## src/rtl/reg_incr_pkg.sv

```systemverilog
// rtl/reg_incr_pkg.sv - shared constants for the increment pipeline
package reg_incr_pkg;

    // Overflow handling selected by p_saturate
    localparam int WRAP     = 0;
    localparam int SATURATE = 1;

endpackage

```

## src/rtl/reg_incr_pipe_if.sv

```systemverilog
// rtl/reg_incr_pipe_if.sv - val/rdy upstream and downstream ports of the increment pipeline
interface reg_incr_pipe_if #(
    parameter int p_nbits = 8
);
    logic               in_val;
    logic               in_rdy;
    logic [p_nbits-1:0] in_msg;
    logic               out_val;
    logic               out_rdy;
    logic [p_nbits-1:0] out_msg;
    logic               out_ovf;

    // Producer/consumer side that feeds the pipeline and drains its results
    modport master (
        output in_val, in_msg, out_rdy,
        input  in_rdy, out_val, out_msg, out_ovf
    );

    // The pipeline itself
    modport slave (
        input  in_val, in_msg, out_rdy,
        output in_rdy, out_val, out_msg, out_ovf
    );
endinterface

```

## src/rtl/reg_incr_pipe_stage.sv

```systemverilog
// rtl/reg_incr_pipe_stage.sv - one registered add-and-overflow stage
module reg_incr_pipe_stage
    import reg_incr_pkg::*;
#(
    parameter int          p_nbits    = 8,
    parameter logic [63:0] p_incr     = 64'd1,
    parameter int          p_saturate = WRAP
) (
    input  logic               clk,
    input  logic               reset,
    input  logic               load,
    input  logic               up_val,
    input  logic [p_nbits-1:0] up_data,
    input  logic               up_ovf,
    output logic               val,
    output logic [p_nbits-1:0] data,
    output logic               ovf
);

    localparam logic [p_nbits-1:0] incr = p_incr[p_nbits-1:0];

    logic [p_nbits:0]   sum;
    logic               carry;
    logic [p_nbits-1:0] result;

    // Widened add so the carry-out doubles as the overflow flag in both modes
    always_comb begin
        sum    = {1'b0, up_data} + {1'b0, incr};
        carry  = sum[p_nbits];
        result = sum[p_nbits-1:0];
        if (p_saturate == SATURATE && carry) begin
            result = '1;
        end
    end

    // Load on demand; an empty upstream clears valid but leaves data/ovf as they were
    always_ff @(posedge clk) begin
        if (reset) begin
            val  <= 1'b0;
            data <= '0;
            ovf  <= 1'b0;
        end else if (load) begin
            val <= up_val;
            if (up_val) begin
                data <= result;
                ovf  <= up_ovf | carry;
            end
        end
    end

endmodule

```

## src/rtl/reg_incr_pipe.sv

```systemverilog
// rtl/reg_incr_pipe.sv - elastic pipeline adding p_incr per stage with wrap or saturate
module reg_incr_pipe
    import reg_incr_pkg::*;
#(
    parameter int          p_nbits    = 8,
    parameter int          p_nstages  = 2,
    parameter logic [63:0] p_incr     = 64'd1,
    parameter int          p_saturate = WRAP
) (
    input  logic           clk,
    input  logic           reset,
    reg_incr_pipe_if.slave io
);

    logic [p_nstages-1:0]              st_val;
    logic [p_nstages-1:0]              st_ovf;
    logic [p_nstages-1:0][p_nbits-1:0] st_data;
    logic [p_nstages-1:0]              load;

    // Stage k may load if the sink is ready or any stage from k onward has a bubble;
    // computed from registered valids only, so no combinational chain between stages
    always_comb begin
        load = '0;
        for (int k = 0; k < p_nstages; k++) begin
            load[k] = io.out_rdy;
            for (int j = k; j < p_nstages; j++) begin
                if (!st_val[j]) begin
                    load[k] = 1'b1;
                end
            end
        end
    end

    for (genvar k = 0; k < p_nstages; k++) begin : g_stage
        logic               up_val;
        logic [p_nbits-1:0] up_data;
        logic               up_ovf;

        if (k == 0) begin : g_head
            assign up_val  = io.in_val;
            assign up_data = io.in_msg;
            assign up_ovf  = 1'b0;
        end else begin : g_body
            assign up_val  = st_val[k-1];
            assign up_data = st_data[k-1];
            assign up_ovf  = st_ovf[k-1];
        end

        reg_incr_pipe_stage #(
            .p_nbits    (p_nbits),
            .p_incr     (p_incr),
            .p_saturate (p_saturate)
        ) u_stage (
            .clk     (clk),
            .reset   (reset),
            .load    (load[k]),
            .up_val  (up_val),
            .up_data (up_data),
            .up_ovf  (up_ovf),
            .val     (st_val[k]),
            .data    (st_data[k]),
            .ovf     (st_ovf[k])
        );
    end

    // Outputs are forced quiet while reset is held so neither port can transfer
    always_comb begin
        io.in_rdy  = !reset && load[0];
        io.out_val = !reset && st_val[p_nstages-1];
        io.out_msg = reset ? '0 : st_data[p_nstages-1];
        io.out_ovf = !reset && st_ovf[p_nstages-1];
    end

`ifndef SYNTHESIS
    function automatic string line_trace();
        string s;
        s = $sformatf("%h |", io.in_msg);
        for (int k = 0; k < p_nstages; k++) begin
            s = {s, $sformatf(" %s%h", st_val[k] ? "*" : ".", st_data[k])};
        end
        s = {s, $sformatf(" | %h", io.out_msg)};
        return s;
    endfunction
`endif

endmodule

```

## src/flat_wrapper.sv

```systemverilog
// flat-port wrapper written by rule: the top's interface ports become plain ports
module reg_incr_pipe_flat import reg_incr_pkg::*;
#(
    parameter int          p_nbits    = 8,
    parameter int          p_nstages  = 2,
    parameter logic [63:0] p_incr     = 64'd1,
    parameter int          p_saturate = WRAP
)
  (clk, reset, io_in_val, io_in_msg, io_out_rdy, io_in_rdy, io_out_val, io_out_msg, io_out_ovf);
  reg_incr_pipe_if #(.p_nbits(p_nbits)) io_i ();
  input  logic clk;
  input  logic reset;
  input wire logic [$bits(io_i.in_val)-1:0] io_in_val;
  input wire logic [$bits(io_i.in_msg)-1:0] io_in_msg;
  input wire logic [$bits(io_i.out_rdy)-1:0] io_out_rdy;
  output wire logic [$bits(io_i.in_rdy)-1:0] io_in_rdy;
  output wire logic [$bits(io_i.out_val)-1:0] io_out_val;
  output wire logic [$bits(io_i.out_msg)-1:0] io_out_msg;
  output wire logic [$bits(io_i.out_ovf)-1:0] io_out_ovf;
  assign io_i.in_val = io_in_val;
  assign io_i.in_msg = io_in_msg;
  assign io_i.out_rdy = io_out_rdy;
  assign io_in_rdy = io_i.in_rdy;
  assign io_out_val = io_i.out_val;
  assign io_out_msg = io_i.out_msg;
  assign io_out_ovf = io_i.out_ovf;
  reg_incr_pipe #(.p_nbits(p_nbits), .p_nstages(p_nstages), .p_incr(p_incr), .p_saturate(p_saturate)) u_core (.clk(clk), .reset(reset), .io(io_i));
endmodule
```

## config.mk

```make
export PLATFORM = asap7
export DESIGN_NAME = reg_incr_pipe_flat
export DESIGN_NICKNAME = d
export VERILOG_FILES = /design/src/rtl/reg_incr_pkg.sv /design/src/rtl/reg_incr_pipe_if.sv /design/src/rtl/reg_incr_pipe_stage.sv /design/src/rtl/reg_incr_pipe.sv /design/src/flat_wrapper.sv
export SDC_FILE = /design/constraint.sdc
export NUM_CORES = 1
export LEC_CHECK = 0
export BUFFER_PORTS_ARGS = -buffer_cell BUFx4_ASAP7_75t_R
export CAP_MARGIN = 15
export CORE_AREA = 2.5 2.5 10.3 10.5
export CORNER = TC
export DETAILED_ROUTE_END_ITERATION = 12
export DIE_AREA = 0 0 12.8 13
export MAX_ROUTING_LAYER = M5
export PLACE_DENSITY_LB_ADDON = 0.1
export RECOVER_POWER = 50
export SKIP_LAST_GASP = 1
export SYNTH_ARGS = -nofsm -noshare
export SYNTH_HDL_FRONTEND = slang
export SYNTH_SLANG_ARGS = --single-unit
```

## constraint.sdc

```tcl
# times in ps, capacitances in fF
create_clock -name clk -period 240 [get_ports clk]
set_clock_uncertainty 5 [all_clocks]
set_input_delay 24 -clock clk [delete_from_list [all_inputs] [get_ports clk]]
set_output_delay 24 -clock clk [all_outputs]
set_load 1 [all_outputs]
```

## asap7_excerpts/config.mk

```make
# Excerpt of asap7/config.mk
# A value set with ?= is a default, which the design's own settings replace.
export DONT_USE_CELLS          = *x1p*_ASAP7* *xp*_ASAP7*
export DONT_USE_CELLS          += SDF* ICG*
export IO_PLACER_H             ?= M4
export IO_PLACER_V             ?= M5
export PLACE_DENSITY ?= 0.60
export MIN_ROUTING_LAYER       ?= M2
export MIN_CLK_ROUTING_LAYER   ?= M4
export MAX_ROUTING_LAYER       ?= M7
```

## asap7_excerpts/tech.lef

```lef
# Excerpt of asap7/lef/asap7_tech_1x_201209.lef
LAYER M2
  TYPE ROUTING ;
  DIRECTION HORIZONTAL ;
  WIDTH 0.018 ;
  PITCH 0.045 0.036 ;
END M2
LAYER M3
  TYPE ROUTING ;
  DIRECTION VERTICAL ;
  PITCH 0.036 ;
  WIDTH 0.018 ;
END M3
LAYER M4
  TYPE ROUTING ;
  DIRECTION HORIZONTAL ;
  PITCH 0.048 ;
  WIDTH 0.024 ;
END M4
LAYER M5
  TYPE ROUTING ;
  DIRECTION VERTICAL ;
  PITCH 0.048 ;
  WIDTH 0.024 ;
END M5
LAYER M6
  TYPE ROUTING ;
  DIRECTION HORIZONTAL ;
  PITCH 0.064 ;
  WIDTH 0.032 ;
END M6
LAYER M7
  TYPE ROUTING ;
  DIRECTION VERTICAL ;
  PITCH 0.064 ;
  WIDTH 0.032 ;
  TYPE ROUTING ;
  DIRECTION VERTICAL ;
END M7
# Excerpt of asap7/lef/asap7sc7p5t_28_R_1x_220121a.lef
SITE asap7sc7p5t
  CLASS CORE ;
  SIZE 0.054 BY 0.270 ;
END asap7sc7p5t
```

## asap7_excerpts/setRC.tcl

```tcl
# Excerpt of asap7/setRC.tcl
# Resistance in kohm and capacitance in fF, per um of wire. Final timing uses extracted values instead.
set_layer_rc -layer M2 -resistance 4.62311E-02 -capacitance 1.84542E-01
set_layer_rc -layer M3 -resistance 3.63251E-02 -capacitance 1.53955E-01
set_layer_rc -layer M4 -resistance 2.03083E-02 -capacitance 1.89434E-01
set_layer_rc -layer M5 -resistance 1.93005E-02 -capacitance 1.71593E-01
set_layer_rc -layer M6 -resistance 1.18619E-02 -capacitance 1.76146E-01
set_layer_rc -layer M7 -resistance 1.25311E-02 -capacitance 1.47030E-01
set_wire_rc -signal -resistance 3.23151E-02 -capacitance 1.73323E-01
set_wire_rc -clock -resistance 5.13971E-02 -capacitance 1.44549E-01
```

## asap7_excerpts/cells.lib

```liberty
/* An excerpt, not the whole library; the values are those that the flow read. It holds, for a
   selection of cell families, the type with the most instances after synthesis. Some cells of the
   worst setup path after layout are included. Delay tables are given for some arcs of that path,
   cut to the rows and columns near its slews and loads. Further tables are examples, with their
   first few index points only. All files have the units and conditions of the first. Everything
   else is left out. */
/* asap7/lib/NLDM/asap7sc7p5t_AO_RVT_TT_nldm_211120.lib.gz */
library (asap7sc7p5t_AO_RVT_TT_nldm_211120) {
  delay_model : table_lookup;
  capacitive_load_unit (1,ff);
  leakage_power_unit : "1pW";
  time_unit : "1ps";
  voltage_unit : "1V";
  nom_temperature : 25;
  nom_voltage : 0.7;
  operating_conditions (PVT_0P7V_25C) {
    process : 1;
    temperature : 25;
    voltage : 0.7;
  }
  cell (AOI21x1_ASAP7_75t_R) {
    area : 0.11664;
    leakage_power () {
      value : 126.959;
    }
    pin (Y) {
      direction : output;
      function : "(!A1 * !B) + (!A2 * !B)";
      max_capacitance : 23.04;
    }
    pin (A1) {
      direction : input;
      capacitance : 1.11252;
    }
    pin (A2) {
      direction : input;
      capacitance : 0.963289;
    }
    pin (B) {
      direction : input;
      capacitance : 1.13437;
    }
  }
}
/* asap7/lib/NLDM/asap7sc7p5t_INVBUF_RVT_TT_nldm_220122.lib.gz */
library (asap7sc7p5t_INVBUF_RVT_TT_nldm_211120) {
  lu_table_template (delay_template_7x7_x1) {
    variable_1 : input_net_transition;
    variable_2 : total_output_net_capacitance;
  }
  cell (BUFx4_ASAP7_75t_R) {
    area : 0.10206;
    pin (Y) {
      direction : output;
      function : "A";
      max_capacitance : 184.32;
      timing () {
        related_pin : "A";
        timing_sense : positive_unate;
        timing_type : combinational;
        cell_fall (delay_template_7x7_x1) {
          index_1 ("5, 10");
          index_2 ("2.88, 5.76");
          values ( \
            "26.2343, 29.8807", \
            "27.8941, 31.5193" \
          );
        }
      }
    }
    pin (A) {
      direction : input;
      capacitance : 0.538751;
    }
  }
}
/* asap7/lib/NLDM/asap7sc7p5t_OA_RVT_TT_nldm_211120.lib.gz */
library (asap7sc7p5t_OA_RVT_TT_nldm_211120) {
  cell (OA211x2_ASAP7_75t_R) {
    area : 0.11664;
    leakage_power () {
      value : 158.446;
    }
    pin (Y) {
      direction : output;
      function : "(A1 * B * C) + (A2 * B * C)";
      max_capacitance : 92.16;
    }
    pin (A1) {
      direction : input;
      capacitance : 0.488092;
    }
    pin (A2) {
      direction : input;
      capacitance : 0.516908;
    }
    pin (B) {
      direction : input;
      capacitance : 0.393812;
    }
    pin (C) {
      direction : input;
      capacitance : 0.404454;
    }
  }
}
/* asap7/lib/NLDM/asap7sc7p5t_SEQ_RVT_TT_nldm_220123.lib */
library (asap7sc7p5t_SEQ_RVT_TT_nldm_220123) {
  lu_table_template (delay_template_7x7) {
    variable_1 : input_net_transition;
    variable_2 : total_output_net_capacitance;
  }
  power_lut_template (passive_power_template_7x1) {
    variable_1 : input_transition_time;
  }
  cell (DFFHQNx1_ASAP7_75t_R) {
    area : 0.2916;
    leakage_power () {
      value : 229.737;
    }
    pin (QN) {
      direction : output;
      function : "IQN";
      max_capacitance : 46.08;
      timing () {
        related_pin : "CLK";
        timing_sense : non_unate;
        timing_type : rising_edge;
        cell_fall (delay_template_7x7) {
          index_1 ("10, 20, 40");
          index_2 ("0.72, 1.44");
          values ( \
            "47.1353, 52.3665", \
            "50.4067, 55.6394", \
            "56.0443, 61.2689" \
          );
        }
      }
    }
    pin (CLK) {
      direction : input;
      capacitance : 0.474736;
      internal_power () {
        when : "(!D * !QN)";
        fall_power (passive_power_template_7x1) {
          index_1 ("5, 10");
          values ( \
            "0.573837, 0.570405" \
          );
        }
      }
    }
    pin (D) {
      direction : input;
      capacitance : 0.558822;
    }
    ff (IQN,IQNN) {
      clocked_on : "CLK";
      next_state : "!D";
    }
  }
}
/* asap7/lib/NLDM/asap7sc7p5t_SIMPLE_RVT_TT_nldm_211120.lib.gz */
library (asap7sc7p5t_SIMPLE_RVT_TT_nldm_211120) {
  lu_table_template (delay_template_7x7_x1) {
    variable_1 : input_net_transition;
    variable_2 : total_output_net_capacitance;
  }
  power_lut_template (power_template_7x7_x1) {
    variable_1 : input_transition_time;
    variable_2 : total_output_net_capacitance;
  }
  cell (AND2x2_ASAP7_75t_R) {
    area : 0.08748;
    pin (Y) {
      direction : output;
      function : "(A * B)";
      max_capacitance : 92.16;
      timing () {
        related_pin : "B";
        timing_sense : positive_unate;
        timing_type : combinational;
        cell_fall (delay_template_7x7_x1) {
          index_1 ("10, 20, 40");
          index_2 ("1.44, 2.88");
          values ( \
            "20.6979, 23.8095", \
            "24.3725, 27.4639", \
            "30.8326, 34.0313" \
          );
        }
      }
    }
    pin (A) {
      direction : input;
      capacitance : 0.483326;
    }
    pin (B) {
      direction : input;
      capacitance : 0.526322;
    }
  }
  cell (NAND2x1_ASAP7_75t_R) {
    area : 0.08748;
    leakage_power () {
      value : 91.2355;
    }
    pin (Y) {
      direction : output;
      function : "(!A) + (!B)";
      max_capacitance : 46.08;
    }
    pin (A) {
      direction : input;
      capacitance : 0.990183;
    }
    pin (B) {
      direction : input;
      capacitance : 0.990331;
    }
  }
  cell (NOR2x1_ASAP7_75t_R) {
    area : 0.08748;
    leakage_power () {
      value : 82.0628;
    }
    pin (Y) {
      direction : output;
      function : "(!A * !B)";
      max_capacitance : 46.08;
      internal_power () {
        related_pin : "B";
        rise_power (power_template_7x7_x1) {
          index_1 ("5, 10, 20");
          index_2 ("0.72, 1.44");
          values ( \
            "0.228081, 0.232551", \
            "0.22085, 0.227728", \
            "0.215885, 0.21955" \
          );
        }
      }
    }
    pin (A) {
      direction : input;
      capacitance : 1.00136;
    }
    pin (B) {
      direction : input;
      capacitance : 1.01718;
    }
  }
  cell (OR3x1_ASAP7_75t_R) {
    area : 0.08748;
    pin (Y) {
      direction : output;
      function : "(A) + (B) + (C)";
      max_capacitance : 46.08;
      timing () {
        related_pin : "A";
        timing_sense : positive_unate;
        timing_type : combinational;
        cell_fall (delay_template_7x7_x1) {
          index_1 ("20, 40");
          index_2 ("1.44, 2.88, 5.76");
          values ( \
            "33.2429, 39.1567, 49.4658", \
            "38.7962, 44.7739, 55.0552" \
          );
        }
      }
    }
    pin (A) {
      direction : input;
      capacitance : 0.591509;
    }
    pin (B) {
      direction : input;
      capacitance : 0.553062;
    }
    pin (C) {
      direction : input;
      capacitance : 0.553348;
    }
  }
}
```

=== After elaboration in Yosys (flattened, before gate mapping) ===
Index checks and enable logic that the tools add are counted.

* Add/sub/neg operators: 2
* $mul: 0
* Div/mod/pow operators: 0
* Magnitude comparators: 0
* Eq/ne operators: 0
* Shift-type cells: 0
* Muxes and demuxes: 4
* Bitwise logic cells: 1
* Reductions and logical operators: 6

{| class="wikitable"
|+ Operator list
! kind !! count
|-
| $add A8 B1 Y9 const B || 2
|-
| $mux W8 || 1
|-
| $reduce_and A2 Y1 || 2
|-
| $logic_and A1 B1 Y1 || 3
|-
| $mux W1 || 3
|-
| $logic_not A1 Y1 || 1
|-
| $or A1 B1 Y1 || 1
|}

* Bits in registers: 20
* Bits in latches: 0
* Memory bits (writable): 0
* ROM bits: 0
* Input port bits: 12
* Memories kept: 0

=== Depth between registers and ports, before layout ===
* Depth after elaboration: 3
* Mapped depth: 5

=== Cells and area by module ===
Synthesis repeated with hierarchy kept, for this count alone.

* Cell total of the unflattened synthesis: 138
* Area, all modules: 17.627 um2

{| class="wikitable"
|+ Modules (own cells, without submodules)
! module !! instances !! cells an instance !! area an instance (um2)
|-
| reg_incr_pipe_stage || 2 || 60 || 8.004
|-
| reg_incr_pipe || 1 || 18 || 1.618
|}

=== Worst setup path before layout ===
No wires, ideal clock.

* Kind: flip-flop to flip-flop
* Start point: register u_core.g_stage[0].u_stage.data[0]
* End point: register u_core.g_stage[1].u_stage.data[7]
* Arrival time: 218.0 ps
* Path slack: -3.2 ps
* Cell stages (with the launch flop): 5
* Path buffers: 0
* Cells stage by stage: DFFHQNx1 OR5x1 OR3x1 XOR2x2 OA211x2

* Longest elaborated chain between the ends: 1

{| class="wikitable"
|+ Ends and longest elaborated chain
! element !! line !! text
|-
| from (decl) || reg_incr_pipe_stage.sv:16 || <nowiki>output logic [p_nbits-1:0] data,</nowiki>
|-
| from (signal assigned) || reg_incr_pipe_stage.sv:45 || <nowiki>data <= result;</nowiki>
|-
| $add A8 B1 Y9 || reg_incr_pipe_stage.sv:28 || <nowiki>sum = {1'b0, up_data} + {1'b0, incr};</nowiki>
|-
| to (signal assigned) || reg_incr_pipe_stage.sv:45 ||
|-
| to (decl) || reg_incr_pipe_stage.sv:16 ||
|}

No other way between the ends.
A chain may end at the register's enable or synchronous reset.

=== Final worst setup path ===
* Start point: register u_core.g_stage[0].u_stage.val
* End point: output port io_in_rdy

* Longest elaborated chain between the ends: 3

{| class="wikitable"
|+ Ends and longest elaborated chain
! element !! line !! text
|-
| from (decl) || reg_incr_pipe_stage.sv:15 || <nowiki>output logic val,</nowiki>
|-
| from (signal assigned) || reg_incr_pipe_stage.sv:43 || <nowiki>val <= up_val;</nowiki>
|-
| $mux W1 (2 in a row) || reg_incr_pipe.sv:27 || <nowiki>if (!st_val[j]) begin</nowiki>
|-
| $logic_and A1 B1 Y1 || reg_incr_pipe.sv:68 || <nowiki>io.in_rdy = !reset && load[0];</nowiki>
|-
| to (decl) || flat_wrapper.sv:16 || <nowiki>output wire logic [$bits(io_i.in_rdy)-1:0] io_in_rdy;</nowiki>
|}

No other way between the ends.

=== Use of the excerpt's cells after synthesis ===
{| class="wikitable"
|+ Instances and area
! cell !! count !! area of all instances (um2)
|-
| DFFHQNx1 || 20 || 5.832
|-
| NOR2x1 || 13 || 1.137
|-
| NAND2x1 || 10 || 0.875
|-
| AOI21x1 || 8 || 0.933
|-
| OA211x2 || 6 || 0.700
|-
| OR3x1 || 4 || 0.350
|-
| AND2x2 || 3 || 0.262
|-
| types not in the excerpt (13) || 43 || 4.534
|-
| all cells || 107 || 14.624
|}

=== Slew, load and delay along the final worst setup path ===
Extracted parasitics: loads include the wires, and delays are computed at the effective capacitance, not at the whole load.

* Kind: flip-flop to output port
* Clock arrival at the launching flip-flop: 46.2 ps

{| class="wikitable"
|+ Arcs
! cell !! timing arc !! transitions !! wire delay to the input (ps) !! input slew (ps) !! load (fF) !! cell delay (ps) !! output arrival (ps)
|-
| DFFHQNx1 || CLK to QN || rise to fall || 0.0 || 35.2 || 1.36 || 59.3 || 105.5
|-
| OR3x1 || A to Y || fall to fall || 0.1 || 24.2 || 3.48 || 42.3 || 147.9
|-
| AND2x2 || B to Y || fall to fall || 0.2 || 31.3 || 0.63 || 26.2 || 174.4
|-
| BUFx4 || A to Y || fall to fall || 0.0 || 8.5 || 1.23 || 25.3 || 199.7
|}

* Arrival time: 199.9 ps
* Data required time: 211.0 ps
* Path slack: 11.1 ps

==> reports/qor.txt <==
Slew @ Worst Pin - 84.52 ps
Async set-reset flop share out of synthesis - 0%
Fin. max-slew vios - 0
Worst hold path stage count - 3
Sequential cell area fraction in the yosys report - 39.88%
DRC - 0
Placement Rows - 28
CTS H-tree depth - 1
TritonCTS clock tree - built
CTS buffer count - 3
DP Worst Slack - 17.43 ps
Vias in the first global route - 936
Critical path fanouts, max - 4
Routed wire per std cell - 1.523 microns
Clock-pin slew of the registers on the worst-case setup and hold paths - 35 ps
Status - finished clean
Number of library cell types mapped by synthesis - 20
Reg2Reg Depth - 4
VDD IR-drop max - 2018 uV
Number of gates resized after cts - 0
Total of max-cap violations - 0
DP HPWL - 244.6 microns
Top-count cell post-synth - DFFHQNx1
FF/Latch Area - 5.832 sq um
Setup TNS - 0 ps
Worst-case clock buffer depth - 2
Most used DFF post-synth - DFFHQNx1
Clock Sinks - 20
Core footprint - 58.38 sq um
Initial Util - 25.05%
CP Capture Type - output pin
Die Span Y - 13 microns
Type of origin of the critical path - flop
Antenna viol nets, final - 0
# IOs - 23
Period minus WS final - 228.9 ps
Drt initial violations - 19
Largest net degree at the start of global routing - 19
Area occupied by multi-input gates - 8.281 sq um
Skew-Pair Late Insertion Delay - 46 ps
Critical Path AT - 200 ps
Post-Synthesis Cells - 107
Gr ovfl total - 0
DRT Pass-1 Iters - 3
RSZ-0062 raised after global routing - no
# setup viols final - 0
R2r setup slk - 17 ps
RePlAce Congestion - 0.5476
Commonest cells in the netlist - DFFHQNx1 (20), NOR2x1 (13), NAND2x1 (10)
Fraction of synthesized cell area taken by the top area cell type - 39.88%
Global Route Usage Sum - 2.858%
#FFs+latches synth - 20
Fill cell count - 284
First-pass GRT wire length - 459 microns
Area grow syn2layout - 32.60%
Fin area - 19.39 sq um
Final worst slack - 11.12 ps
Final nets - 152
Port Buf Inserts - 22
Ys Warns - 1
Avg Synthesized Cell Area - 0.1367 sq um
Vias - 1002
Placed Area - 18.91 sq um
Setup CP Type - flop to output pin
Clock root cell - BUFx2
Syn Nets - 119
Leakage - 0.01643 uW
Fin. Hold Viols - 0
Worst EP required - 211 ps
Top area cells in the synthesized netlist - DFFHQNx1 (40%), NOR2x1 (7.8%), AOI21x1 (6.4%), NAND2x1 (6.0%), XNOR2x2 (5.5%)
DR vias/cell - 5.138
Diodes inserted - 0
Final Core Density - 33.22%
Worst slew margin - 73.59%
Max frequency - 4369 MHz
Area leader, netlist - DFFHQNx1
Die X - 12.80 microns
Die footprint - 166.4 sq um
Final period util - 95.36%
Power Dens Cells - 10610 nW/um^2
Detailed Route WL - 297 microns
Share of layout cells above drive strength 1 - 46.04%
Class of the worst hold path - input pin to flop
Mapped Area - 14.62 sq um
power by group:
group	total [uW]	leakage (uW)	switching, uW	internal, uW
combinational	44.8	0.0116	19.3	25.5
sequential	109	0.00450	3.96	105
clock	51.5	0.000341	31.0	20.5
total	206	0.0164	54.3	151
placed cells by master (no fill, tap or decap):
| cell type | instances |
|---|---|
| BUFx4 | 22 |
| DFFHQNx1 | 20 |
| NOR2x1 | 13 |
| NAND2x1 | 10 |
| AOI21x1 | 8 |
| BUFx3 | 8 |
| OA211x2 | 6 |
| INVx1 | 5 |
| XNOR2x2 | 5 |
| OR2x2 | 5 |
| AO21x1 | 5 |
| BUFx2 | 5 |
| OR3x1 | 4 |
| XOR2x2 | 4 |
| AND2x2 | 3 |
| OA21x2 | 3 |
| AND3x1 | 3 |
| AO32x1 | 3 |
| AND4x1 | 2 |
| OA22x2 | 2 |
| OR5x1 | 1 |
| AOI211x1 | 1 |
| BUFx4f | 1 |
metal layers:
metal  routed length [microns]  GRT usage, %  vias to the layer above
M7                           0             -                        -
M6                           0             -                        0
M2                         116         4.368                      517
M1                           -             -                      432
M5                          29         1.750                        0
M4                          28         1.049                       13
M3                         123         3.734                       40
kinds of logic after synthesis:
| group | after synthesis | share of synthesized area (%) |
|---|---|---|
| buf+inv | 9 | 3.490 |
| simple gates | 41 | 24.93 |
| flops | 20 | 39.88 |
| compound gates | 28 | 21.83 |
| xor+xnor | 9 | 9.870 |
layout make-up:
| class | count | area share [%] |
|---|---|---|
| Clock buffer | 4 | 1.729 |
| Multi-Input combinational cell | 78 | 42.71 |
| Timing Repair Buffer | 32 | 15.94 |
| Tap cell | 56 | 8.421 |
| Inverter | 5 | 1.128 |
| Sequential cell | 20 | 30.08 |
timing repair:
| item | in CTS | in global routing |
|---|---|---|
| hold endpoints to repair | 1 | 0 |
| setup buffers | 1 | 0 |
| endpoints found under the setup margin | 1 | 0 |
| hold buffers | 1 | 0 |
critical path: stages (launching register included):
cell	delay, ps
DFFHQNx1	59
OR3x1	42
AND2x2	26
BUFx4	25
flip-flops by register name, summed over array words and instances (netlist names):
name	count
u_core.g_stage.u_stage.data	16
u_core.g_stage.u_stage.ovf	2
u_core.g_stage.u_stage.val	2
metrics by stage:
step	total power, uW	hold slack [ps]	std cells
5_1_grt	212.7	0.2123	195
4_1_cts	207.3	1.799	195
2_1_floorplan	142.3	24.13	107
6_report	205.7	3.309	195
3_5_place_dp	158.4	53.06	189
3_3_place_gp	158.3	52.31	189
path summary, 6_finish.rpt:
| kind | from | to |
|---|---|---|
| worst min-delay path | io_in_msg[7] | u_core.g_stage[0].u_stage.data[7]$_SDFFE_PP0P_ |
| worst min register to register | u_core.g_stage[1].u_stage.ovf$_SDFFE_PP0P_ | u_core.g_stage[1].u_stage.ovf$_SDFFE_PP0P_ |
| worst max register to register | u_core.g_stage[0].u_stage.data[2]$_SDFFE_PP0P_ | u_core.g_stage[1].u_stage.data[7]$_SDFFE_PP0P_ |
| worst max-delay path | u_core.g_stage[0].u_stage.val$_SDFFE_PP0P_ | io_in_rdy |
No activity file was read; power rests on OpenSTA's default activity.
